This design was run with modified .lib files in place of the original ASAP7 PDK's. Gate delays, capacitances and power were changed (see the excerpt below), so these are not the results of the original ASAP7. The PDK's .lef, .gds and wire RC files are unchanged.

File: src/rtl/tcp_rx_cmd_decoder.sv
// SiTCP TCP receive path: elastic byte FIFO feeding a framed register-write parser that commits only checksum-verified payloads.
// Optional inter-byte timeout is compiled in with `define RX_TIMEOUT_EN.
module tcp_rx_cmd_decoder #(
    parameter int         FIFO_AW     = 5,
    parameter int         MAX_LEN     = 16,
    parameter logic [7:0] SOF_BYTE    = 8'hA5,
    parameter int         TIMEOUT_CYC = 200000
) (
    input  logic        clk,
    input  logic        rst,
    input  logic        rx_wr,
    input  logic [7:0]  rx_data,
    output logic [15:0] rx_wc,
    output logic        reg_we,
    output logic [7:0]  reg_addr,
    output logic [7:0]  reg_wd,
    output logic        frame_ok,
    output logic        frame_err,
    output logic [7:0]  err_cnt,
    output logic        ovf
);
    localparam int         DEPTH = 1 << FIFO_AW;
    localparam int         LW    = $clog2(MAX_LEN + 1);
    localparam int         IW    = $clog2(MAX_LEN);
    localparam logic [7:0] MAX_B = 8'(MAX_LEN);

    typedef enum logic [2:0] {S_IDLE, S_ADDR, S_LEN, S_DATA, S_CHK, S_COMMIT} state_t;
    state_t r_state, w_next;

    logic [7:0]         r_mem [DEPTH];
    logic [FIFO_AW-1:0] r_wptr, r_rptr;
    logic [FIFO_AW:0]   r_cnt;
    logic               r_ovf;
    logic               w_full, w_empty, w_push, w_pop;
    logic [7:0]         w_byte;

    logic [7:0]    r_addr, r_chk;
    logic [LW-1:0] r_len;
    logic [IW-1:0] r_idx;
    logic [7:0]    r_stage [MAX_LEN];
    logic          w_last, w_chk_ok, w_tmo;
    logic          w_we, w_ok, w_err;
    logic [7:0]    w_wa, w_wd;
    logic          r_we, r_ok, r_err;
    logic [7:0]    r_wa, r_wd, r_err_cnt;

    assign w_full   = (r_cnt == (FIFO_AW + 1)'(DEPTH));
    assign w_empty  = (r_cnt == '0);
    assign w_push   = rx_wr && !w_full;
    assign w_pop    = !w_empty && (r_state != S_COMMIT);
    assign w_byte   = r_mem[r_rptr];
    assign w_chk_ok = (w_byte == r_chk);
    assign w_last   = (LW'(r_idx) == r_len - 1'b1);

    always_ff @(posedge clk) begin
        if (w_push) r_mem[r_wptr] <= rx_data;
    end

    always_ff @(posedge clk or posedge rst) begin
        if (rst) begin
            r_wptr <= '0;
            r_rptr <= '0;
            r_cnt  <= '0;
            r_ovf  <= 1'b0;
        end else begin
            if (w_push) r_wptr <= r_wptr + 1'b1;
            if (w_pop)  r_rptr <= r_rptr + 1'b1;
            case ({w_push, w_pop})
                2'b10:   r_cnt <= r_cnt + 1'b1;
                2'b01:   r_cnt <= r_cnt - 1'b1;
                default: ;
            endcase
            if (rx_wr && w_full) r_ovf <= 1'b1;
        end
    end

`ifdef RX_TIMEOUT_EN
    // Counts only stalled mid-frame cycles; any pop leaves the FIFO non-empty state and clears it.
    localparam int TW = $clog2(TIMEOUT_CYC + 1);
    logic [TW-1:0] r_idle;
    logic          w_wait;
    assign w_wait = (r_state inside {S_ADDR, S_LEN, S_DATA, S_CHK}) && w_empty;
    assign w_tmo  = w_wait && (r_idle == TW'(TIMEOUT_CYC - 1));
    always_ff @(posedge clk or posedge rst) begin
        if (rst)                  r_idle <= '0;
        else if (!w_wait || w_tmo) r_idle <= '0;
        else                      r_idle <= r_idle + 1'b1;
    end
`else
    assign w_tmo = 1'b0;
`endif

    always_ff @(posedge clk or posedge rst) begin
        if (rst) r_state <= S_IDLE;
        else     r_state <= w_next;
    end

    always_comb begin
        w_next = r_state;
        case (r_state)
            S_IDLE:   if (w_pop && w_byte == SOF_BYTE) w_next = S_ADDR;
            S_ADDR:   if (w_pop) w_next = S_LEN;
            S_LEN:    if (w_pop) w_next = (w_byte > MAX_B) ? S_IDLE : ((w_byte == 8'h00) ? S_CHK : S_DATA);
            S_DATA:   if (w_pop && w_last) w_next = S_CHK;
            // A single-byte payload is written straight from CHK, so COMMIT only sees len >= 2.
            S_CHK:    if (w_pop) w_next = (w_chk_ok && r_len > LW'(1)) ? S_COMMIT : S_IDLE;
            S_COMMIT: if (w_last) w_next = S_IDLE;
            default:  w_next = S_IDLE;
        endcase
        if (w_tmo) w_next = S_IDLE;
    end

    always_comb begin
        w_we  = 1'b0;
        w_ok  = 1'b0;
        w_err = 1'b0;
        w_wa  = r_wa;
        w_wd  = r_wd;
        case (r_state)
            S_LEN: if (w_pop && w_byte > MAX_B) w_err = 1'b1;
            S_CHK: begin
                if (w_pop) begin
                    if (!w_chk_ok) begin
                        w_err = 1'b1;
                    end else if (r_len == '0) begin
                        w_ok = 1'b1;
                    end else begin
                        w_we = 1'b1;
                        w_wa = r_addr;
                        w_wd = r_stage[0];
                        w_ok = (r_len == LW'(1));
                    end
                end
            end
            S_COMMIT: begin
                w_we = 1'b1;
                w_wa = r_addr + 8'(r_idx);
                w_wd = r_stage[r_idx];
                w_ok = w_last;
            end
            default: ;
        endcase
        if (w_tmo) w_err = 1'b1;
    end

    always_ff @(posedge clk or posedge rst) begin
        if (rst) begin
            r_addr <= '0;
            r_len  <= '0;
            r_idx  <= '0;
            r_chk  <= '0;
        end else begin
            case (r_state)
                S_ADDR: if (w_pop) begin
                    r_addr <= w_byte;
                    r_chk  <= w_byte;
                end
                S_LEN: if (w_pop) begin
                    r_chk <= r_chk ^ w_byte;
                    r_len <= LW'(w_byte);
                    r_idx <= '0;
                end
                S_DATA: if (w_pop) begin
                    r_chk <= r_chk ^ w_byte;
                    r_idx <= r_idx + 1'b1;
                end
                S_CHK:    if (w_pop) r_idx <= IW'(1);
                S_COMMIT: r_idx <= r_idx + 1'b1;
                default: ;
            endcase
        end
    end

    always_ff @(posedge clk) begin
        if (r_state == S_DATA && w_pop) r_stage[r_idx] <= w_byte;
    end

    always_ff @(posedge clk or posedge rst) begin
        if (rst) begin
            r_we      <= 1'b0;
            r_wa      <= '0;
            r_wd      <= '0;
            r_ok      <= 1'b0;
            r_err     <= 1'b0;
            r_err_cnt <= '0;
        end else begin
            r_we  <= w_we;
            r_wa  <= w_wa;
            r_wd  <= w_wd;
            r_ok  <= w_ok;
            r_err <= w_err;
            if (w_err && r_err_cnt != 8'hFF) r_err_cnt <= r_err_cnt + 1'b1;
        end
    end

    assign rx_wc     = {{(15 - FIFO_AW){1'b1}}, r_cnt};
    assign reg_we    = r_we;
    assign reg_addr  = r_wa;
    assign reg_wd    = r_wd;
    assign frame_ok  = r_ok;
    assign frame_err = r_err;
    assign err_cnt   = r_err_cnt;
    assign ovf       = r_ovf;
endmodule

File: config.mk
export PLATFORM = asap7
export DESIGN_NAME = tcp_rx_cmd_decoder
export DESIGN_NICKNAME = d
export VERILOG_FILES = /design/src/rtl/tcp_rx_cmd_decoder.sv
export SDC_FILE = /design/constraint.sdc
export NUM_CORES = 1
export LEC_CHECK = 0
export BUFFER_PORTS_ARGS = -buffer_cell BUFx2_ASAP7_75t_R
export CAP_MARGIN = 20
export CORE_UTILIZATION = 40
export CORNER = WC
export DETAILED_ROUTE_END_ITERATION = 8
export PLACE_DENSITY_LB_ADDON = 0.08
export SYNTH_ARGS = -nofsm -noshare
export SYNTH_HDL_FRONTEND = slang
export SYNTH_SLANG_ARGS = --single-unit
export WC_NLDM_LIB_FILES = /design/modified/asap7sc7p5t_AO_RVT_SS_nldm_211120.lib /design/modified/asap7sc7p5t_INVBUF_RVT_SS_nldm_220122.lib /design/modified/asap7sc7p5t_OA_RVT_SS_nldm_211120.lib /design/modified/asap7sc7p5t_SIMPLE_RVT_SS_nldm_211120.lib /design/modified/asap7sc7p5t_SEQ_RVT_SS_nldm_220123.lib
File: constraint.sdc
# times in ps, capacitances in fF
create_clock -name clk -period 976 [get_ports clk]
set_clock_uncertainty 20 [all_clocks]
set_input_delay 97.6 -clock clk [delete_from_list [all_inputs] [get_ports clk]]
set_output_delay 97.6 -clock clk [all_outputs]
set_load 2 [all_outputs]
File: asap7_excerpts/config.mk
# Excerpt of asap7/config.mk
# The design's config.mk overrides what is set with ?=.
export DONT_USE_CELLS          = *x1p*_ASAP7* *xp*_ASAP7*
export DONT_USE_CELLS          += SDF* ICG*
export PLACE_DENSITY ?= 0.60
export MIN_ROUTING_LAYER       ?= M2
export MIN_CLK_ROUTING_LAYER   ?= M4
export MAX_ROUTING_LAYER       ?= M7
File: asap7_excerpts/tech.lef
# Excerpt of asap7/lef/asap7_tech_1x_201209.lef
LAYER M2
  TYPE ROUTING ;
  DIRECTION HORIZONTAL ;
  WIDTH 0.018 ;
  PITCH 0.045 0.036 ;
END M2
LAYER M3
  TYPE ROUTING ;
  DIRECTION VERTICAL ;
  PITCH 0.036 ;
  WIDTH 0.018 ;
END M3
LAYER M4
  TYPE ROUTING ;
  DIRECTION HORIZONTAL ;
  PITCH 0.048 ;
  WIDTH 0.024 ;
END M4
LAYER M5
  TYPE ROUTING ;
  DIRECTION VERTICAL ;
  PITCH 0.048 ;
  WIDTH 0.024 ;
END M5
LAYER M6
  TYPE ROUTING ;
  DIRECTION HORIZONTAL ;
  PITCH 0.064 ;
  WIDTH 0.032 ;
END M6
LAYER M7
  TYPE ROUTING ;
  DIRECTION VERTICAL ;
  PITCH 0.064 ;
  WIDTH 0.032 ;
  TYPE ROUTING ;
  DIRECTION VERTICAL ;
END M7
# Excerpt of asap7/lef/asap7sc7p5t_28_R_1x_220121a.lef
SITE asap7sc7p5t
  CLASS CORE ;
  SIZE 0.054 BY 0.270 ;
END asap7sc7p5t
File: asap7_excerpts/setRC.tcl
# Excerpt of asap7/setRC.tcl
# kohm/um and fF/um, for estimates until the routed wires are extracted.
set_layer_rc -layer M2 -resistance 4.62311E-02 -capacitance 1.84542E-01
set_layer_rc -layer M3 -resistance 3.63251E-02 -capacitance 1.53955E-01
set_layer_rc -layer M4 -resistance 2.03083E-02 -capacitance 1.89434E-01
set_layer_rc -layer M5 -resistance 1.93005E-02 -capacitance 1.71593E-01
set_layer_rc -layer M6 -resistance 1.18619E-02 -capacitance 1.76146E-01
set_layer_rc -layer M7 -resistance 1.25311E-02 -capacitance 1.47030E-01
set_wire_rc -signal -resistance 3.23151E-02 -capacitance 1.73323E-01
set_wire_rc -clock -resistance 5.13971E-02 -capacitance 1.44549E-01
File: asap7_excerpts/modified/cells.lib
/* modified .lib: these are not the original PDK's values */
/* Excerpt of the modified library that the flow read. Cells: for some kinds of gate, the type with
   the most instances after synthesis of run 1. Some cells of the worst setup path after layout of
   run 1 are included. Some of that path's arcs have their delay table, with only the index points
   near the path's slews and loads. Of an arc's conditions, only those that set its delay on the
   path are kept. Further tables are examples, with their first few index points only. All files
   have the units and conditions of the first. Other cells, attributes and tables are omitted. */
/* /design/modified/asap7sc7p5t_AO_RVT_SS_nldm_211120.lib (modified) */
library (asap7sc7p5t_AO_RVT_SS_nldm_211120) {
  delay_model : table_lookup;
  capacitive_load_unit (1,ff);
  leakage_power_unit : "1pW";
  time_unit : "1ps";
  voltage_unit : "1V";
  input_threshold_pct_fall : 50;
  input_threshold_pct_rise : 50;
  nom_voltage : 0.63;
  output_threshold_pct_fall : 50;
  output_threshold_pct_rise : 50;
  slew_lower_threshold_pct_fall : 10;
  slew_lower_threshold_pct_rise : 10;
  slew_upper_threshold_pct_fall : 90;
  slew_upper_threshold_pct_rise : 90;
  lu_table_template (delay_template_7x7_x1) {
    variable_1 : input_net_transition;
    variable_2 : total_output_net_capacitance;
  }
  power_lut_template (power_template_7x7_x1) {
    variable_1 : input_transition_time;
    variable_2 : total_output_net_capacitance;
  }
  cell (AO21x1_ASAP7_75t_R) {
    area : 0.08748;
    leakage_power () {
      value : 829.696;
    }
    pin (Y) {
      direction : output;
      function : "(A1 * A2) + (B)";
      internal_power () {
        related_pin : "B";
        when : "(!A1 * !A2)";
        rise_power (power_template_7x7_x1) {
          index_1 ("5, 10, 20");
          index_2 ("0.72, 1.44");
          values ( \
            "0.0668796, 0.0690736", \
            "0.0649423, 0.0672212", \
            "0.0613804, 0.0633968" \
          );
        }
      }
    }
    pin (A1) {
      direction : input;
      capacitance : 0.483636;
    }
    pin (A2) {
      direction : input;
      capacitance : 0.496557;
    }
    pin (B) {
      direction : input;
      capacitance : 0.497393;
    }
  }
  cell (AO221x1_ASAP7_75t_R) {
    area : 0.1458;
    pin (Y) {
      direction : output;
      function : "(A1 * A2) + (B1 * B2) + (C)";
      timing () {
        related_pin : "C";
        timing_sense : positive_unate;
        timing_type : combinational;
        when : "(A1 * !A2 * B1 * !B2)";
        cell_fall (delay_template_7x7_x1) {
          index_1 ("20, 40, 80");
          index_2 ("2.88, 5.76, 11.52");
          values ( \
            "71.9576, 89.842, 122.825", \
            "77.0557, 94.9471, 127.931", \
            "86.5296, 104.524, 137.539" \
          );
        }
      }
    }
    pin (A1) {
      direction : input;
      capacitance : 0.410926;
    }
    pin (A2) {
      direction : input;
      capacitance : 0.380388;
    }
    pin (B1) {
      direction : input;
      capacitance : 0.454637;
    }
    pin (B2) {
      direction : input;
      capacitance : 0.423997;
    }
    pin (C) {
      direction : input;
      capacitance : 0.421021;
    }
  }
}
/* /design/modified/asap7sc7p5t_INVBUF_RVT_SS_nldm_220122.lib (modified) */
library (asap7sc7p5t_INVBUF_RVT_SS_nldm_211120) {
  lu_table_template (delay_template_7x7_x1) {
    variable_1 : input_net_transition;
    variable_2 : total_output_net_capacitance;
  }
  cell (BUFx12f_ASAP7_75t_R) {
    area : 0.26244;
    pin (Y) {
      direction : output;
      function : "A";
      timing () {
        related_pin : "A";
        timing_sense : positive_unate;
        timing_type : combinational;
        cell_rise (delay_template_7x7_x1) {
          index_1 ("40, 80, 160");
          index_2 ("11.52, 23.04");
          values ( \
            "59.7769, 70.9816", \
            "74.8114, 86.3434", \
            "96.1661, 108.048" \
          );
        }
      }
    }
    pin (A) {
      direction : input;
      capacitance : 1.54481;
    }
  }
  cell (BUFx2_ASAP7_75t_R) {
    area : 0.0729;
    leakage_power () {
      value : 1093.82;
    }
    pin (Y) {
      direction : output;
      function : "A";
    }
    pin (A) {
      direction : input;
      capacitance : 0.359615;
    }
  }
  cell (INVx1_ASAP7_75t_R) {
    area : 0.04374;
    leakage_power () {
      value : 466.724;
    }
    pin (Y) {
      direction : output;
      function : "!A";
    }
    pin (A) {
      direction : input;
      capacitance : 0.526677;
    }
  }
  cell (INVx3_ASAP7_75t_R) {
    area : 0.0729;
    pin (Y) {
      direction : output;
      function : "!A";
      timing () {
        related_pin : "A";
        timing_sense : negative_unate;
        timing_type : combinational;
        cell_rise (delay_template_7x7_x1) {
          index_1 ("40, 80, 160");
          index_2 ("2.88, 5.76, 11.52");
          values ( \
            "38.0939, 52.0163, 73.857", \
            "50.4551, 70.1193, 98.5924", \
            "66.5899, 93.811, 133.723" \
          );
        }
      }
    }
    pin (A) {
      direction : input;
      capacitance : 1.49437;
    }
  }
}
/* /design/modified/asap7sc7p5t_OA_RVT_SS_nldm_211120.lib (modified) */
library (asap7sc7p5t_OA_RVT_SS_nldm_211120) {
  lu_table_template (delay_template_7x7_x1) {
    variable_1 : input_net_transition;
    variable_2 : total_output_net_capacitance;
  }
  cell (OA211x2_ASAP7_75t_R) {
    area : 0.11664;
    pin (Y) {
      direction : output;
      function : "(A1 * B * C) + (A2 * B * C)";
      timing () {
        related_pin : "C";
        timing_sense : positive_unate;
        timing_type : combinational;
        when : "(A1 * A2 * B)";
        cell_fall (delay_template_7x7_x1) {
          index_1 ("10, 20");
          index_2 ("1.44, 2.88, 5.76");
          values ( \
            "101.263, 112.444, 129.984", \
            "107.255, 118.455, 135.909" \
          );
        }
      }
    }
    pin (A1) {
      direction : input;
      capacitance : 0.348439;
    }
    pin (A2) {
      direction : input;
      capacitance : 0.37068;
    }
    pin (B) {
      direction : input;
      capacitance : 0.281005;
    }
    pin (C) {
      direction : input;
      capacitance : 0.28887;
    }
  }
  cell (OA21x2_ASAP7_75t_R) {
    area : 0.10206;
    leakage_power () {
      value : 2071.41;
    }
    pin (Y) {
      direction : output;
      function : "(A1 * B) + (A2 * B)";
    }
    pin (A1) {
      direction : input;
      capacitance : 0.395014;
    }
    pin (A2) {
      direction : input;
      capacitance : 0.418051;
    }
    pin (B) {
      direction : input;
      capacitance : 0.409338;
    }
  }
}
/* /design/modified/asap7sc7p5t_SIMPLE_RVT_SS_nldm_211120.lib (modified) */
library (asap7sc7p5t_SIMPLE_RVT_SS_nldm_211120) {
  lu_table_template (delay_template_7x7_x1) {
    variable_1 : input_net_transition;
    variable_2 : total_output_net_capacitance;
  }
  power_lut_template (power_template_7x7_x1) {
    variable_1 : input_transition_time;
    variable_2 : total_output_net_capacitance;
  }
  cell (AND2x2_ASAP7_75t_R) {
    area : 0.08748;
    leakage_power () {
      value : 2077.78;
    }
    pin (Y) {
      direction : output;
      function : "(A * B)";
    }
    pin (A) {
      direction : input;
      capacitance : 0.398271;
    }
    pin (B) {
      direction : input;
      capacitance : 0.436445;
    }
  }
  cell (AND5x2_ASAP7_75t_R) {
    area : 0.2916;
    pin (Y) {
      direction : output;
      function : "(A * B * C * D * E)";
      timing () {
        related_pin : "A";
        timing_sense : positive_unate;
        timing_type : combinational;
        cell_rise (delay_template_7x7_x1) {
          index_1 ("20, 40");
          index_2 ("5.76, 11.52, 23.04");
          values ( \
            "100.346, 132.385, 191.293", \
            "108.925, 140.935, 199.97" \
          );
        }
      }
    }
    pin (A) {
      direction : input;
      capacitance : 0.828424;
    }
    pin (B) {
      direction : input;
      capacitance : 0.787742;
    }
    pin (C) {
      direction : input;
      capacitance : 0.81196;
    }
    pin (D) {
      direction : input;
      capacitance : 0.784967;
    }
    pin (E) {
      direction : input;
      capacitance : 0.772582;
    }
  }
  cell (FAx1_ASAP7_75t_R) {
    area : 0.20412;
    leakage_power () {
      value : 1896.89;
    }
    pin (CON) {
      direction : output;
      function : "(!A * !B) + (!A * !CI) + (!B * !CI)";
      timing () {
        related_pin : "A";
        timing_sense : negative_unate;
        timing_type : combinational;
        cell_rise (delay_template_7x7_x1) {
          index_1 ("5, 10");
          index_2 ("0.72, 1.44");
          values ( \
            "46.7288, 61.6778", \
            "49.4584, 64.4531" \
          );
        }
      }
    }
    pin (SN) {
      direction : output;
      function : "(A * B * !CI) + (A * !B * CI) + (!A * B * CI) + (!A * !B * !CI)";
    }
    pin (A) {
      direction : input;
      capacitance : 1.16018;
    }
    pin (B) {
      direction : input;
      capacitance : 1.26944;
    }
    pin (CI) {
      direction : input;
      capacitance : 0.963309;
    }
  }
  cell (NAND2x1_ASAP7_75t_R) {
    area : 0.08748;
    leakage_power () {
      value : 530.348;
    }
    pin (Y) {
      direction : output;
      function : "(!A) + (!B)";
    }
    pin (A) {
      direction : input;
      capacitance : 0.758417;
    }
    pin (B) {
      direction : input;
      capacitance : 0.758044;
    }
  }
  cell (NAND2x2_ASAP7_75t_R) {
    area : 0.1458;
    pin (Y) {
      direction : output;
      function : "(!A) + (!B)";
      timing () {
        related_pin : "B";
        timing_sense : negative_unate;
        timing_type : combinational;
        cell_fall (delay_template_7x7_x1) {
          index_1 ("10, 20, 40");
          index_2 ("1.44, 2.88, 5.76");
          values ( \
            "14.2037, 18.4835, 26.8035", \
            "18.0003, 22.7483, 31.0718", \
            "23.1288, 29.7201, 39.9666" \
          );
        }
      }
    }
    pin (A) {
      direction : input;
      capacitance : 1.4688;
    }
    pin (B) {
      direction : input;
      capacitance : 1.56698;
    }
  }
  cell (NOR2x1_ASAP7_75t_R) {
    area : 0.08748;
    leakage_power () {
      value : 946.771;
    }
    pin (Y) {
      direction : output;
      function : "(!A * !B)";
      timing () {
        related_pin : "A";
        timing_sense : negative_unate;
        timing_type : combinational;
        cell_rise (delay_template_7x7_x1) {
          index_1 ("5, 10, 20");
          index_2 ("0.72, 1.44");
          values ( \
            "22.5904, 30.1236", \
            "25.2344, 32.8235", \
            "29.8116, 37.4573" \
          );
        }
      }
      internal_power () {
        related_pin : "B";
        rise_power (power_template_7x7_x1) {
          index_1 ("5, 10, 20");
          index_2 ("0.72, 1.44, 2.88");
          values ( \
            "0.0895315, 0.0908345, 0.09155", \
            "0.087131, 0.088694, 0.0900015", \
            "0.0851945, 0.086466, 0.088418" \
          );
        }
      }
    }
    pin (A) {
      direction : input;
      capacitance : 0.808576;
    }
    pin (B) {
      direction : input;
      capacitance : 0.821862;
    }
  }
  cell (OR3x1_ASAP7_75t_R) {
    area : 0.08748;
    leakage_power () {
      value : 684.992;
    }
    pin (Y) {
      direction : output;
      function : "(A) + (B) + (C)";
      timing () {
        related_pin : "C";
        timing_sense : positive_unate;
        timing_type : combinational;
        cell_fall (delay_template_7x7_x1) {
          index_1 ("20, 40, 80");
          index_2 ("0.72, 1.44");
          values ( \
            "56.4736, 63.2092", \
            "60.953, 67.6806", \
            "68.1512, 75.1419" \
          );
        }
      }
    }
    pin (A) {
      direction : input;
      capacitance : 0.505245;
    }
    pin (B) {
      direction : input;
      capacitance : 0.470031;
    }
    pin (C) {
      direction : input;
      capacitance : 0.47051;
    }
  }
  cell (TIEHIx1_ASAP7_75t_R) {
    area : 0.04374;
    leakage_power () {
      value : 0.722253;
    }
    pin (H) {
      direction : output;
      function : "1";
    }
  }
  cell (XNOR2x2_ASAP7_75t_R) {
    area : 0.16038;
    leakage_power () {
      value : 3083.16;
    }
    pin (Y) {
      direction : output;
      function : "(A * B) + (!A * !B)";
    }
    pin (A) {
      direction : input;
      capacitance : 0.739797;
    }
    pin (B) {
      direction : input;
      capacitance : 0.704209;
    }
  }
  cell (XOR2x2_ASAP7_75t_R) {
    area : 0.16038;
    pin (Y) {
      direction : output;
      function : "(A * !B) + (!A * B)";
      timing () {
        related_pin : "B";
        timing_sense : negative_unate;
        timing_type : combinational;
        when : "A";
        cell_rise (delay_template_7x7_x1) {
          index_1 ("40, 80, 160");
          index_2 ("1.44, 2.88");
          values ( \
            "77.9133, 85.6699", \
            "90.7894, 98.5265", \
            "109, 116.825" \
          );
        }
      }
    }
    pin (A) {
      direction : input;
      capacitance : 0.694749;
    }
    pin (B) {
      direction : input;
      capacitance : 0.738948;
    }
  }
}
/* /design/modified/asap7sc7p5t_SEQ_RVT_SS_nldm_220123.lib (modified) */
library (asap7sc7p5t_SEQ_RVT_SS_nldm_220123) {
  lu_table_template (delay_template_7x7) {
    variable_1 : input_net_transition;
    variable_2 : total_output_net_capacitance;
  }
  power_lut_template (passive_power_template_7x1) {
    variable_1 : input_transition_time;
  }
  cell (DFFASRHQNx1_ASAP7_75t_R) {
    area : 0.37908;
    pin (QN) {
      direction : output;
      function : "IQN";
      timing () {
        related_pin : "CLK";
        timing_sense : non_unate;
        timing_type : rising_edge;
        cell_rise (delay_template_7x7) {
          index_1 ("20, 40, 80");
          index_2 ("2.88, 5.76, 11.52");
          values ( \
            "108.761, 132.414, 173.534", \
            "116.095, 139.757, 180.942", \
            "127.652, 151.313, 192.488" \
          );
        }
      }
    }
    pin (CLK) {
      direction : input;
      capacitance : 0.347186;
    }
    pin (D) {
      direction : input;
      capacitance : 0.422249;
    }
    pin (RESETN) {
      direction : input;
      capacitance : 0.56322;
    }
    pin (SETN) {
      direction : input;
      capacitance : 0.821128;
    }
    ff (IQN,IQNN) {
      clear : "!SETN";
      clocked_on : "CLK";
      next_state : "!D";
      preset : "!RESETN";
    }
  }
  cell (DFFHQNx1_ASAP7_75t_R) {
    area : 0.2916;
    leakage_power () {
      value : 2140.8;
    }
    pin (QN) {
      direction : output;
      function : "IQN";
    }
    pin (CLK) {
      direction : input;
      capacitance : 0.35731;
      internal_power () {
        when : "(!D * !QN)";
        fall_power (passive_power_template_7x1) {
          index_1 ("5, 10");
          values ( \
            "0.370068, 0.368343" \
          );
        }
      }
    }
    pin (D) {
      direction : input;
      capacitance : 0.419781;
    }
    ff (IQN,IQNN) {
      clocked_on : "CLK";
      next_state : "!D";
    }
  }
}
# results with the modified .lib
* Use of the excerpt's cells after synthesis of run 1
** Cells by type
- DFFHQNx1 :: number 384, total area 111.974 um2
- AO21x1 :: number 379, total area 33.155 um2
- BUFx2 :: number 330, total area 24.057 um2
- NOR2x1 :: number 288, total area 25.194 um2
- NAND2x1 :: number 269, total area 23.532 um2
- INVx1 :: number 191, total area 8.354 um2
- OA21x2 :: number 151, total area 15.411 um2
- OA211x2 :: number 146, total area 17.029 um2
- AND2x2 :: number 119, total area 10.410 um2
- OR3x1 :: number 82, total area 7.173 um2
- DFFASRHQNx1 :: number 72, total area 27.294 um2
- XNOR2x2 :: number 37, total area 5.934 um2
- XOR2x2 :: number 6, total area 0.962 um2
- AO221x1 :: number 6, total area 0.875 um2
- FAx1 :: number 4, total area 0.816 um2
- BUFx12f :: number 2, total area 0.525 um2
- AND5x2 :: number 1, total area 0.292 um2
- TIEHIx1 :: number 1, total area 0.044 um2
- types not in the excerpt (28) :: number 215, total area 26.492 um2
- all cells :: number 2683, total area 339.524 um2

* Worst setup path after layout of run 1, arc by arc
Extracted parasitics: loads include the wires, and delays are computed at the effective capacitance, not at the whole load.
** Start of the path
- Kind :: flip-flop to flip-flop
- Clock arrival at the launching flip-flop :: 215.4 ps
** Arc by arc
- DFFASRHQNx1 :: arc CLK -> QN, edge in and out rise -> rise, wire delay to the input 0.0 ps, input transition 31.6 ps, fanout 2, output load 3.25 fF, cell delay 116.0 ps
- BUFx12f :: arc A -> Y, edge in and out rise -> rise, wire delay to the input 0.2 ps, input transition 72.2 ps, fanout 13, output load 18.20 fF, cell delay 76.7 ps
- BUFx12f :: arc A -> Y, edge in and out rise -> rise, wire delay to the input 5.5 ps, input transition 55.2 ps, fanout 15, output load 11.57 fF, cell delay 64.5 ps
- NAND2x2 :: arc B -> Y, edge in and out rise -> fall, wire delay to the input 1.1 ps, input transition 37.3 ps, fanout 1, output load 0.44 fF, cell delay 18.0 ps
- OA211x2 :: arc C -> Y, edge in and out fall -> fall, wire delay to the input 0.0 ps, input transition 18.4 ps, fanout 1, output load 0.65 fF, cell delay 100.1 ps
- OR3x1 :: arc C -> Y, edge in and out fall -> fall, wire delay to the input 0.1 ps, input transition 36.0 ps, fanout 1, output load 0.92 fF, cell delay 61.9 ps
- AO33x2 :: arc A3 -> Y, edge in and out fall -> fall, wire delay to the input 0.1 ps, input transition 25.7 ps, fanout 1, output load 1.19 fF, cell delay 77.5 ps
- AO221x1 :: arc C -> Y, edge in and out fall -> fall, wire delay to the input 0.2 ps, input transition 26.4 ps, fanout 3, output load 3.84 fF, cell delay 79.2 ps
- XOR2x2 :: arc B -> Y, edge in and out fall -> rise, wire delay to the input 0.6 ps, input transition 59.5 ps, fanout 1, output load 0.99 fF, cell delay 81.7 ps
- AND5x2 :: arc A -> Y, edge in and out rise -> rise, wire delay to the input 0.1 ps, input transition 23.3 ps, fanout 6, output load 8.30 fF, cell delay 114.4 ps
- NAND3x2 :: arc A -> Y, edge in and out rise -> fall, wire delay to the input 3.0 ps, input transition 118.2 ps, fanout 8, output load 6.66 fF, cell delay 61.1 ps
- OA21x2 :: arc A2 -> Y, edge in and out fall -> fall, wire delay to the input 3.1 ps, input transition 81.7 ps, fanout 3, output load 2.80 fF, cell delay 110.9 ps
- INVx3 :: arc A -> Y, edge in and out fall -> rise, wire delay to the input 0.1 ps, input transition 48.0 ps, fanout 4, output load 3.63 fF, cell delay 44.4 ps
** End of the path
- Arrival time :: 1236.2 ps
- Data required time :: 1120.0 ps
- Slack :: -116.1 ps

# results with the modified .lib
==> out/qor.txt, run 1 <==
Status: finished, violations left
Failing checks: negative setup slack
Critical Path Start: r_rptr[0]
DRT M2 WL: 3.455 mm
Mapped Avg Cell Area: 0.1265 µm²
RSZ-0062 raised after global routing: yes
Gr ovfl total: 0
Most used cell, CP: BUFx12f
Critical path launch point type: flip-flop
FF-to-FF Start: r_rptr[0]
CTS buffer count: 35
Syn Inst Count: 2,683
WL per Instance: 2.737 µm
Hold Path Class: in -> async
# rows: 107
Main area contributors after synthesis: DFFHQNx1 33%, AO21x1 9.8%, DFFASRHQNx1 8.0%
Fmax: 0.9156 GHz
Overall Global Routing Usage: 9.640%
Final Setup Violations: 30
M3 wire length: 3.925 mm
Synth area leader: DFFHQNx1
Synthesized area: 339.5 µm²
Non-filler cells, final: 2,912
Total Nets Final: 2,634
Slew Limit Fails: 0
Via count: 22,210
Max_slew headroom: 15.77%
Top cell type's share of synthesized area: 32.98%
Register Area: 139.3 µm²
Filler Cell Count: 4,162
H-tree Lvls: 2
Critical Path RT: 1120 ps
Multi-input gate area: 166.3 µm²
Fin. Hold Viols: 0
Peak supply drop: 1.975 mV
Layout cell share with drive strength beyond 1: 28.63%
M4 wire len: 389 µm
Crit path buf inv count: 3
Port buffer count: 44
DR pass1 iterations: 4
CTS sink cnt: 456
Die area: 969.3 µm²
DR vias/cell: 7.626
Crit path arrival time: 1236 ps
Final WS setup: -116.1 ps
Crit path time final: 1092 ps
P&R area growth vs syn: 6.188%
Critical path's slowest cell: DFFASRHQNx1
Total Wirelength: 7.969 mm
I/O pins: 55
Post-route ant nets: 0
Number of global-route vias before repair: 19,540
DR iter-0 viols: 441
Reg2reg end: reg_we
R2R Setup Slk: -116 ps
Largest net degree at the start of global routing: 73
Seq cells post-synth: 456
Yosys warnings: 1
Max cap viols: 0
P_leak: 2753 nW
Vert. Die Dim: 31.13 µm
CTS root buffer: BUFx8
Cells after DPL: 2,825
CTS tree: built
Worst setup path category: reg -> reg
Die X: 31.13 µm
Post-synth cell types: 46
Worst-skew pair later-pin latency: 217 ps
Setup crit end kind: flip-flop
Largest stage delay on the critical path: 116 ps
Antenna Diode Count: 0
Gp weighted congestion: 0.5761
Most frequent cells in the layout: 384 x DFFHQNx1, 378 x AO21x1, 287 x NOR2x1
Initial core utilization: 40.38%
Fin Setup TNS: -2662 ps
Top layer in use: M5
Worst-path fanout max: 15
CP Cell Sequence: BUFx12f -> BUFx12f -> NAND2x2 -> OA211x2 -> OR3x1 -> AO33x2 -> AO221x1 -> XOR2x2 -> AND5x2 -> NAND3x2 -> OA21x2 -> INVx3
Worst-case reg-to-reg path depth: 12
Most common cell after layout, fill and taps aside: DFFHQNx1
Dpl ws: -161.6 ps
Core area: 840.9 µm²
Maximum root-to-sink buffer count: 3
Reg clk slew, reported paths: 32 ps
First-pass GRT wire length: 11.69 mm
DR DRC count: 0
Tcrit/Tclk final: 111.9%
Worst Tran Pin Value: 269.5 ps
Final HPWL DP: 5.293 mm
Seq/Total Area, Yosys: 41.02%
CP top delay family: compound AO/OA/AOI/OAI gates
Pwr per Cell Area: 5688 nW/µm²
==> cell usage after synthesis (all sizes together) <==
| cell type | count |
|---|---|
| BUF | 348 |
| NAND3 | 2 |
| OR5 | 2 |
| OA222 | 1 |
| NAND2 | 269 |
| OA211 | 146 |
| AND2 | 119 |
| OAI21 | 8 |
| NOR2 | 288 |
| AOI211 | 8 |
| AND4 | 22 |
| AND5 | 2 |
| AOI21 | 5 |
| AO211 | 10 |
| XNOR2 | 39 |
| XOR2 | 6 |
| AND3 | 49 |
| AOI221 | 10 |
| DFFASRHQN | 72 |
| AO221 | 6 |
| AO32 | 7 |
| OA33 | 8 |
| OR2 | 22 |
| AO31 | 5 |
| NOR3 | 2 |
| OA22 | 2 |
| AO33 | 2 |
| INV | 193 |
| FA | 4 |
| AO22 | 12 |
| TIEHI | 1 |
| DFFHQN | 384 |
| AOI22 | 6 |
| OR4 | 11 |
| OA21 | 151 |
| AO21 | 379 |
| OR3 | 82 |
==> worst max-delay path by stage <==
stage                 to  slack [ps]  depth (start not counted)
6_report          reg_we        -116                         12
5_1_grt           reg_we        -139                         12
4_1_cts           reg_we        -109                         11
3_5_place_dp   reg_wd[1]        -162                          8
3_3_place_gp   reg_wd[6]        -156                          8
2_1_floorplan  reg_wd[0]         -59                         15
==> cells by family after synthesis <==
group,share of synthesized area (%)
adder cells (fa/ha/maj),0.2405
AND/OR/NAND/NOR,22.77
buffers and inverters,10.22
XOR/XNOR,2.134
AO/OA/AOI/OAI,23.60
other,0.01288
flip-flops,41.02
==> repair_timing <==
item,in CTS,in global routing
resized for setup,21,8
endpoints found under the hold margin,131,0
setup endpoints to repair,31,39
cloned,3,0
pin swaps,19,6
hold buffers,11,0
setup buffers,9,2
==> final cells by class <==
| cell class | count | area share, % |
|---|---|---|
| multi-input combinational | 1686 | 46.13 |
| sequential | 456 | 38.63 |
| timing repair buffer | 165 | 5.864 |
| clock buffer | 48 | 3.377 |
| inverter | 193 | 2.418 |
| tap | 268 | 2.168 |
| tie | 82 | 0.9948 |
| clock inverter | 14 | 0.4165 |
==> report_power, final <==
group          switching [W]  leakage, nW  internal, W
Clock               0.000141          161     0.000137
Sequential          0.000126          964     0.000617
Combinational       0.000542         1630     0.000486
==> per-layer routing <==
metal	GRT usage, %	vias up
M6	0	0
M2	23.53	12720
M5	1.896	0
M4	1.224	116
M1	-	8558
M3	20.06	817
M7	0	-
==> flip-flops by register name (all words and copies together) (netlist names), 6 cells and up <==
name / cells
reg_wd: 8
r_chk: 8
r_stage: 128
r_cnt: 6
err_cnt: 8
r_addr: 8
r_mem: 256
reg_addr: 8
==> metrics by stage <==
step / power (W) / hold slack [ps] / instance area, µm² / util (%)
floorplan: 0.001562 / 91.15 / 343.9 / -
global placement: 0.001749 / 96.70 / 342.2 / 40.70
detailed placement: 0.001750 / 97.37 / 342.2 / 40.70
global route: 0.002139 / 13.44 / 360.5 / 42.88
finish: 0.002051 / 23.16 / 360.5 / 42.88
CTS: 0.002053 / 13.67 / 359.9 / 42.80
==> worst min-delay path, delay by kind of cell <==
kind                   cells  cell delay, ps
buffers and inverters      4             219
(Power assumes the default switching activity.)
==> run 2, diff against run 1 <==
--- a/config.mk
+++ b/config.mk
@@ -9,8 +9,10 @@
 export CAP_MARGIN = 20
 export CORE_UTILIZATION = 40
 export CORNER = WC
+export CTS_BUF_LIST = BUFx4_ASAP7_75t_R BUFx8_ASAP7_75t_R
 export DETAILED_ROUTE_END_ITERATION = 8
-export PLACE_DENSITY_LB_ADDON = 0.08
+export PLACE_DENSITY_LB_ADDON = 0.25
+export SLEW_MARGIN = 20
 export SYNTH_ARGS = -nofsm -noshare
 export SYNTH_HDL_FRONTEND = slang
 export SYNTH_SLANG_ARGS = --single-unit
# results with the modified .lib
==> run 2 against run 1 <==
Hold slack got worse by 2.6 ps; global-route usage shrank 0.47 points; the run still ends with negative setup slack unresolved; clock-buffer cell count is 66 higher; non-clock buffer count is 13 higher; clock power up 14%.
==> out/qor.txt, run 2 (synthesis results as in run 1) <==
Status: finished, violations left
Failing checks: negative setup slack
FF-to-FF Start: r_rptr[0]
Layout cell share with drive strength beyond 1: 30.49%
Total power: 0.002072 W
Reg clk slew, reported paths: 32 ps
Max reg flops: 256
Layout Utilization: 43.54%
Max cap viols: 0
P_leak: 2804 nW
CTS buffer count: 72
Largest stage delay on the critical path: 129 ps
Setup crit end kind: flip-flop
Peak supply drop: 2.281 mV
CTS sink cnt: 456
Overall Global Routing Usage: 9.174%
I/O pins: 55
Crit path time final: 1113 ps
Total Nets Final: 2,684
# rows: 107
Max_slew headroom: 23.78%
Critical path's slowest cell: DFFASRHQNx1
Worst-case reg-to-reg path depth: 12
Worst setup path category: reg -> reg
Fin Setup TNS: -3522 ps
Top reg by flops: r_mem
Most frequent cells in the layout: 384 x DFFHQNx1, 379 x AO21x1, 288 x NOR2x1
Antenna Diode Count: 0
Largest regs: r_mem: 256 flops, r_stage: 128 flops
Post-route ant nets: 0
WHS: 20.55 ps
Final HPWL DP: 4.985 mm
Fmax: 0.8988 GHz
DR pass1 iterations: 4
Gr ovfl total: 0
Worst-skew pair later-pin latency: 215 ps
Gp weighted congestion: 0.5735
Tcrit/Tclk final: 114.0%
RSZ-0062 raised after global routing: yes
Hold path startpoint: rx_wr
Pwr per Cell Area: 5661 nW/µm²
Worst Tran Pin Value: 243.9 ps
Critical Path RT: 1121 ps
Final WS setup: -136.7 ps
Filler Cell Count: 4,095
Hold path endpoint: ovf
Crit path arrival time: 1258 ps
DP Area: 342.9 µm²
Hold Crit Depth: 4
Reg2reg end: reg_we
Final Setup Violations: 31
Initial core utilization: 40.38%
Finished layout cell area: 366.1 µm²
Via count: 22,540
P&R area growth vs syn: 7.824%
Maximum root-to-sink buffer count: 3
Number of global-route vias before repair: 20,170
Die X: 31.13 µm
Vert. Die Dim: 31.13 µm
CP Cell Sequence: BUFx16f -> BUFx6f -> AND2x2 -> AO211x2 -> OA211x2 -> OR3x1 -> AND4x1 -> AOI221x1 -> AND4x2 -> NAND3x2 -> OA21x2 -> INVx2
Slew Limit Fails: 0
CTS root buffer: BUFx8
Fin. Hold Viols: 0
Hold Path Class: in -> reg
DR vias/cell: 7.546
First-pass GRT wire length: 11.31 mm
WL per Instance: 2.519 µm
DR iter-0 viols: 491
Largest net degree at the start of global routing: 73
H-tree Lvls: 3
Critical path launch point type: flip-flop
Port buffer count: 44
CTS tree: built
Total Wirelength: 7.525 mm
Die area: 969.3 µm²
Worst-path fanout max: 65
Core area: 840.9 µm²
DR DRC count: 0
Most common cell after layout, fill and taps aside: DFFHQNx1
R2R Setup Slk: -137 ps
## run 2: cell types whose count changed in the layout (fill, tap and decap cells not counted), sizes merged
| cell | before | now |
|---|---|---|
| NAND3 | 3 | 2 |
| INV | 205 | 203 |
| NAND2 | 269 | 270 |
| BUF | 213 | 292 |
| CKINVDC | 2 | 0 |
## run 2: worst max-delay path by stage
stage	startpoint	end	slack [ps]	cells past startpoint
after floorplan	r_rptr[0]	reg_wd[0]	-59	15
after global placement	r_rptr[0]	err_cnt[2]	-144	12
after detailed placement	r_rptr[0]	err_cnt[1]	-161	12
after CTS	r_rptr[0]	err_cnt[1]	-123	12
after global routing	r_rptr[0]	err_cnt[3]	-167	12
final	r_rptr[0]	reg_we	-137	12
## run 2: critical path, delay by kind of cell (launching register included)
family                 cells  cell delay, ps
buffers and inverters      3             231
flip-flops                 1             129
AND/OR/NAND/NOR            5             375
AO/OA/AOI/OAI              4             287
## run 2: metrics by stage
stage,worst slack [ps],cells
3_3_place_gp,-144.0,2829
5_1_grt,-166.8,2987
6_report,-136.7,2987
2_1_floorplan,-59.18,2764
4_1_cts,-122.6,2966
3_5_place_dp,-160.7,2831
## run 2: layout make-up
| class | count | area [µm²] | area share [%] |
|---|---|---|---|
| multi-input combinational | 1686 | 165.9 | 45.31 |
| sequential | 456 | 139.3 | 38.04 |
| timing repair buffer | 178 | 22.34 | 6.101 |
| clock buffer | 114 | 17.69 | 4.831 |
| inverter | 193 | 8.675 | 2.370 |
| tap | 268 | 7.815 | 2.135 |
| tie | 82 | 3.587 | 0.9797 |
| clock inverter | 10 | 0.8311 | 0.2270 |
## run 2: routing by layer
layer / routed length [µm] / GRT usage (%)
M5: 131 / 1.499
M7: 0 / 0
M4: 608 / 2.080
M2: 3307 / 23.58
M6: 0 / 0
M3: 3477 / 17.62
## run 2: repair_timing
action | in CTS | in global routing
hold buffers | 10 | 2
gates resized for setup | 10 | 8
pin swaps | 8 | 5
endpoints found under the hold margin | 128 | 16
setup buffers | 1 | 7
endpoints found under the setup margin | 47 | 61
gates cloned | 0 | 1
## run 2: power breakdown
part	switching [W]	total, W	internal (W)
Sequential	0.000124	0.000742	0.000617
Clock	0.000139	0.000318	0.000179
Combinational	0.000529	0.00101	0.000481
Total	0.000793	0.00207	0.00128
==> run 3, diff against run 2 <==
--- a/config.mk
+++ b/config.mk
@@ -5,6 +5,7 @@
 export SDC_FILE = /design/constraint.sdc
 export NUM_CORES = 1
 export LEC_CHECK = 0
+export ABC_AREA = 1
 export BUFFER_PORTS_ARGS = -buffer_cell BUFx2_ASAP7_75t_R
 export CAP_MARGIN = 20
 export CORE_UTILIZATION = 40
# results with the modified .lib
==> run 3 against run 2 <==
The flow still finishes with violations (negative setup slack); global-route usage barely moved; sequential share of layout area fell by 2.3 points; total power fell by 4.8%; final cell count rose by 11%; routed wire length rose by 1.2%; flip-flop and latch count did not move; worst setup slack improved by 120 ps; hold slack improved by 2.1 ps; via count rose by 4.2%; critical path type unchanged; highest routed layer unchanged.
==> out/qor.txt, run 3 <==
Status: finished, violations left
Failing checks: negative setup slack
Total Wirelength: 7.613 mm
Via count: 23,480
Critical Path RT: 1124 ps
Multi-input gate area: 171.0 µm²
Number of global-route vias before repair: 21,180
Yosys warnings: 1
P&R area growth vs syn: 12.02%
Mapped Avg Cell Area: 0.1229 µm²
Async SR Flop Fraction: 15.79%
CTS buffer count: 73
Syn Inst Count: 2,831
Setup crit end kind: flip-flop
Layout cell share with drive strength beyond 1: 18.69%
Seq/Total Area, Yosys: 40.03%
Peak supply drop: 2.471 mV
Total Nets Final: 2,997
Synth cell count leaders: 428 x INVx1, 384 x DFFHQNx1, 382 x AO21x1
Overall Global Routing Usage: 9.192%
Filler Cell Count: 4,399
Largest regs: r_mem: 256 flops, r_stage: 128 flops
DR iter-0 viols: 413
First-pass GRT wire length: 11.65 mm
Maximum root-to-sink buffer count: 3
WL per Instance: 2.303 µm
Final WS setup: -19.01 ps
Max_slew headroom: 23.04%
Vert. Die Dim: 31.49 µm
Worst Tran Pin Value: 246.3 ps
M4 wire len: 558 µm
Post-synth cell types: 41
Synthesized area: 347.9 µm²
Gp weighted congestion: 0.5761
Worst-skew pair later-pin latency: 215 ps
Crit path time final: 995.0 ps
# rows: 108
Hold Path Class: in -> reg
Largest net degree at the start of global routing: 39
Die area: 991.7 µm²
Max reg flops: 256
CTS sink cnt: 456
Slew Limit Fails: 0
Top cell type's share of synthesized area: 32.18%
RSZ-0062 raised after global routing: yes
Worst-path fanout max: 20
Top reg by flops: r_mem
I/O pins: 55
Top FF cell, synth: DFFHQNx1
Post-route ant nets: 0
Register Area: 139.3 µm²
CTS root buffer: BUFx8
Most common cell after layout, fill and taps aside: INVx1
Fmax: 1.005 GHz
DRT M2 WL: 3.159 mm
Antenna Diode Count: 0
Pwr per Cell Area: 5063 nW/µm²
Die X: 31.49 µm
Final HPWL DP: 5.237 mm
Non-filler cells, final: 3,305
Cells after DPL: 3,128
Most frequent cell after synthesis: INVx1
Layout Utilization: 45.42%
Seq cells post-synth: 456
DR DRC count: 0
Tcrit/Tclk final: 101.9%
DR pass1 iterations: 4
Synth area leader: DFFHQNx1
Gr ovfl total: 0
Final Setup Violations: 9
Core area: 858.2 µm²
Max cap viols: 0
Fin. Hold Viols: 0
DP Area: 363.1 µm²
Most frequent cells in the layout: 406 x INVx1, 384 x DFFHQNx1, 382 x AO21x1
DR vias/cell: 7.105
Initial core utilization: 40.54%
H-tree Lvls: 3
CTS tree: built
Crit path arrival time: 1143 ps
Worst setup path category: reg -> reg
Main area contributors after synthesis: DFFHQNx1 32%, AO21x1 9.6%, NOR2x1 9.5%
M3 wire length: 3.776 mm
Reg clk slew, reported paths: 31 ps
P_leak: 2875 nW
Critical path launch point type: flip-flop
Port buffer count: 44
Finished layout cell area: 389.8 µm²
==> run 3: cells by family (layout without fill, tap and decap cells) <==
kind of cell / count (synthesis) / count (layout) / synth area share (%)
simple gates: 875 / 876 / 23.71
compound gates: 772 / 774 / 23.15
buf+inv: 687 / 806 / 11.19
flops: 456 / 456 / 40.03
xor+xnor: 36 / 36 / 1.664
fa+ha+maj: 4 / 4 / 0.2347
other cells: 1 / 82 / 0.01257
==> run 3: layout make-up <==
class / instances / area share [%]
Clock buffer: 117 / 4.560
Inverter: 434 / 5.054
Timing Repair Buffer: 245 / 7.624
Sequential cell: 456 / 35.73
Tie cell: 82 / 0.9202
Clock inverter: 10 / 0.2095
Tap cell: 271 / 2.028
Multi-Input combinational cell: 1690 / 43.87
==> run 3: routing by layer <==
metal	global-route usage [%]	vias up	share of wire, %
M1	-	9115	-
M2	22.23	13270	41
M3	19.11	976	50
M4	1.808	123	7.3
M5	1.407	0	1.5
M6	0	0	0
M7	0	-	0
==> run 3: timing repair <==
action / in CTS / in global routing
cloned: 12 / 0
pin swaps: 40 / 14
setup buffers: 10 / 1
resized for setup: 46 / 5
hold buffers: 9 / 1
endpoints found under the hold margin: 71 / 2
setup endpoints to repair: 45 / 37
==> run 3: report_power, final <==
part           leakage (nW)  internal, W  total (W)  switching [W]
Clock                   197     0.000179   0.000319       0.000140
Combinational          1830     0.000366    0.00100       0.000633
Sequential              849     0.000581   0.000653      0.0000716
==> run 3: critical path, cell delays in order, from the launching register on <==
cell and delay [ps]:
DFFASRHQNx1 110, BUFx6f 61, BUFx6f 51, BUFx6f 72
AOI21x1 35, OAI21x1 44, NAND3x1 49, AOI21x1 52
NAND2x2 52, AND2x4 67, INVx2 37, AND3x4 75
AOI21x1 42, INVx2 34, AOI21x1 69, XOR2x1 69
==> run 3: stage by stage <==
step / setup WS [ps] / power (W) / setup TNS, ps / hold slack [ps]
after global placement: -76.35 / 0.001609 / -1601 / 70.21
final: -19.01 / 0.001973 / -124.3 / 22.63
after detailed placement: -89.31 / 0.001626 / -1896 / 70.77
after CTS: -12.24 / 0.001977 / -71.18 / 1.817
after floorplan: 29.45 / 0.001447 / 0 / 66.00
after global routing: -40.15 / 0.002064 / -876.9 / 5.865
==> run 3: final timing paths <==
| check | startpoint | to | slack [ps] | depth (start not counted) |
|---|---|---|---|---|
| worst min-delay path | rx_wr | ovf | 23 | 4 |
| max in group asynchronous | rst | ovf | 680 | 5 |
| worst min register to register | reg_addr[4] | reg_addr[4] | 70 | 1 |
| min in group asynchronous | rst | err_cnt[4] | 24 | 4 |
| worst max register to register | r_rptr[0] | err_cnt[0] | -19 | 15 |
| worst max-delay path | r_rptr[0] | err_cnt[0] | -19 | 15 |
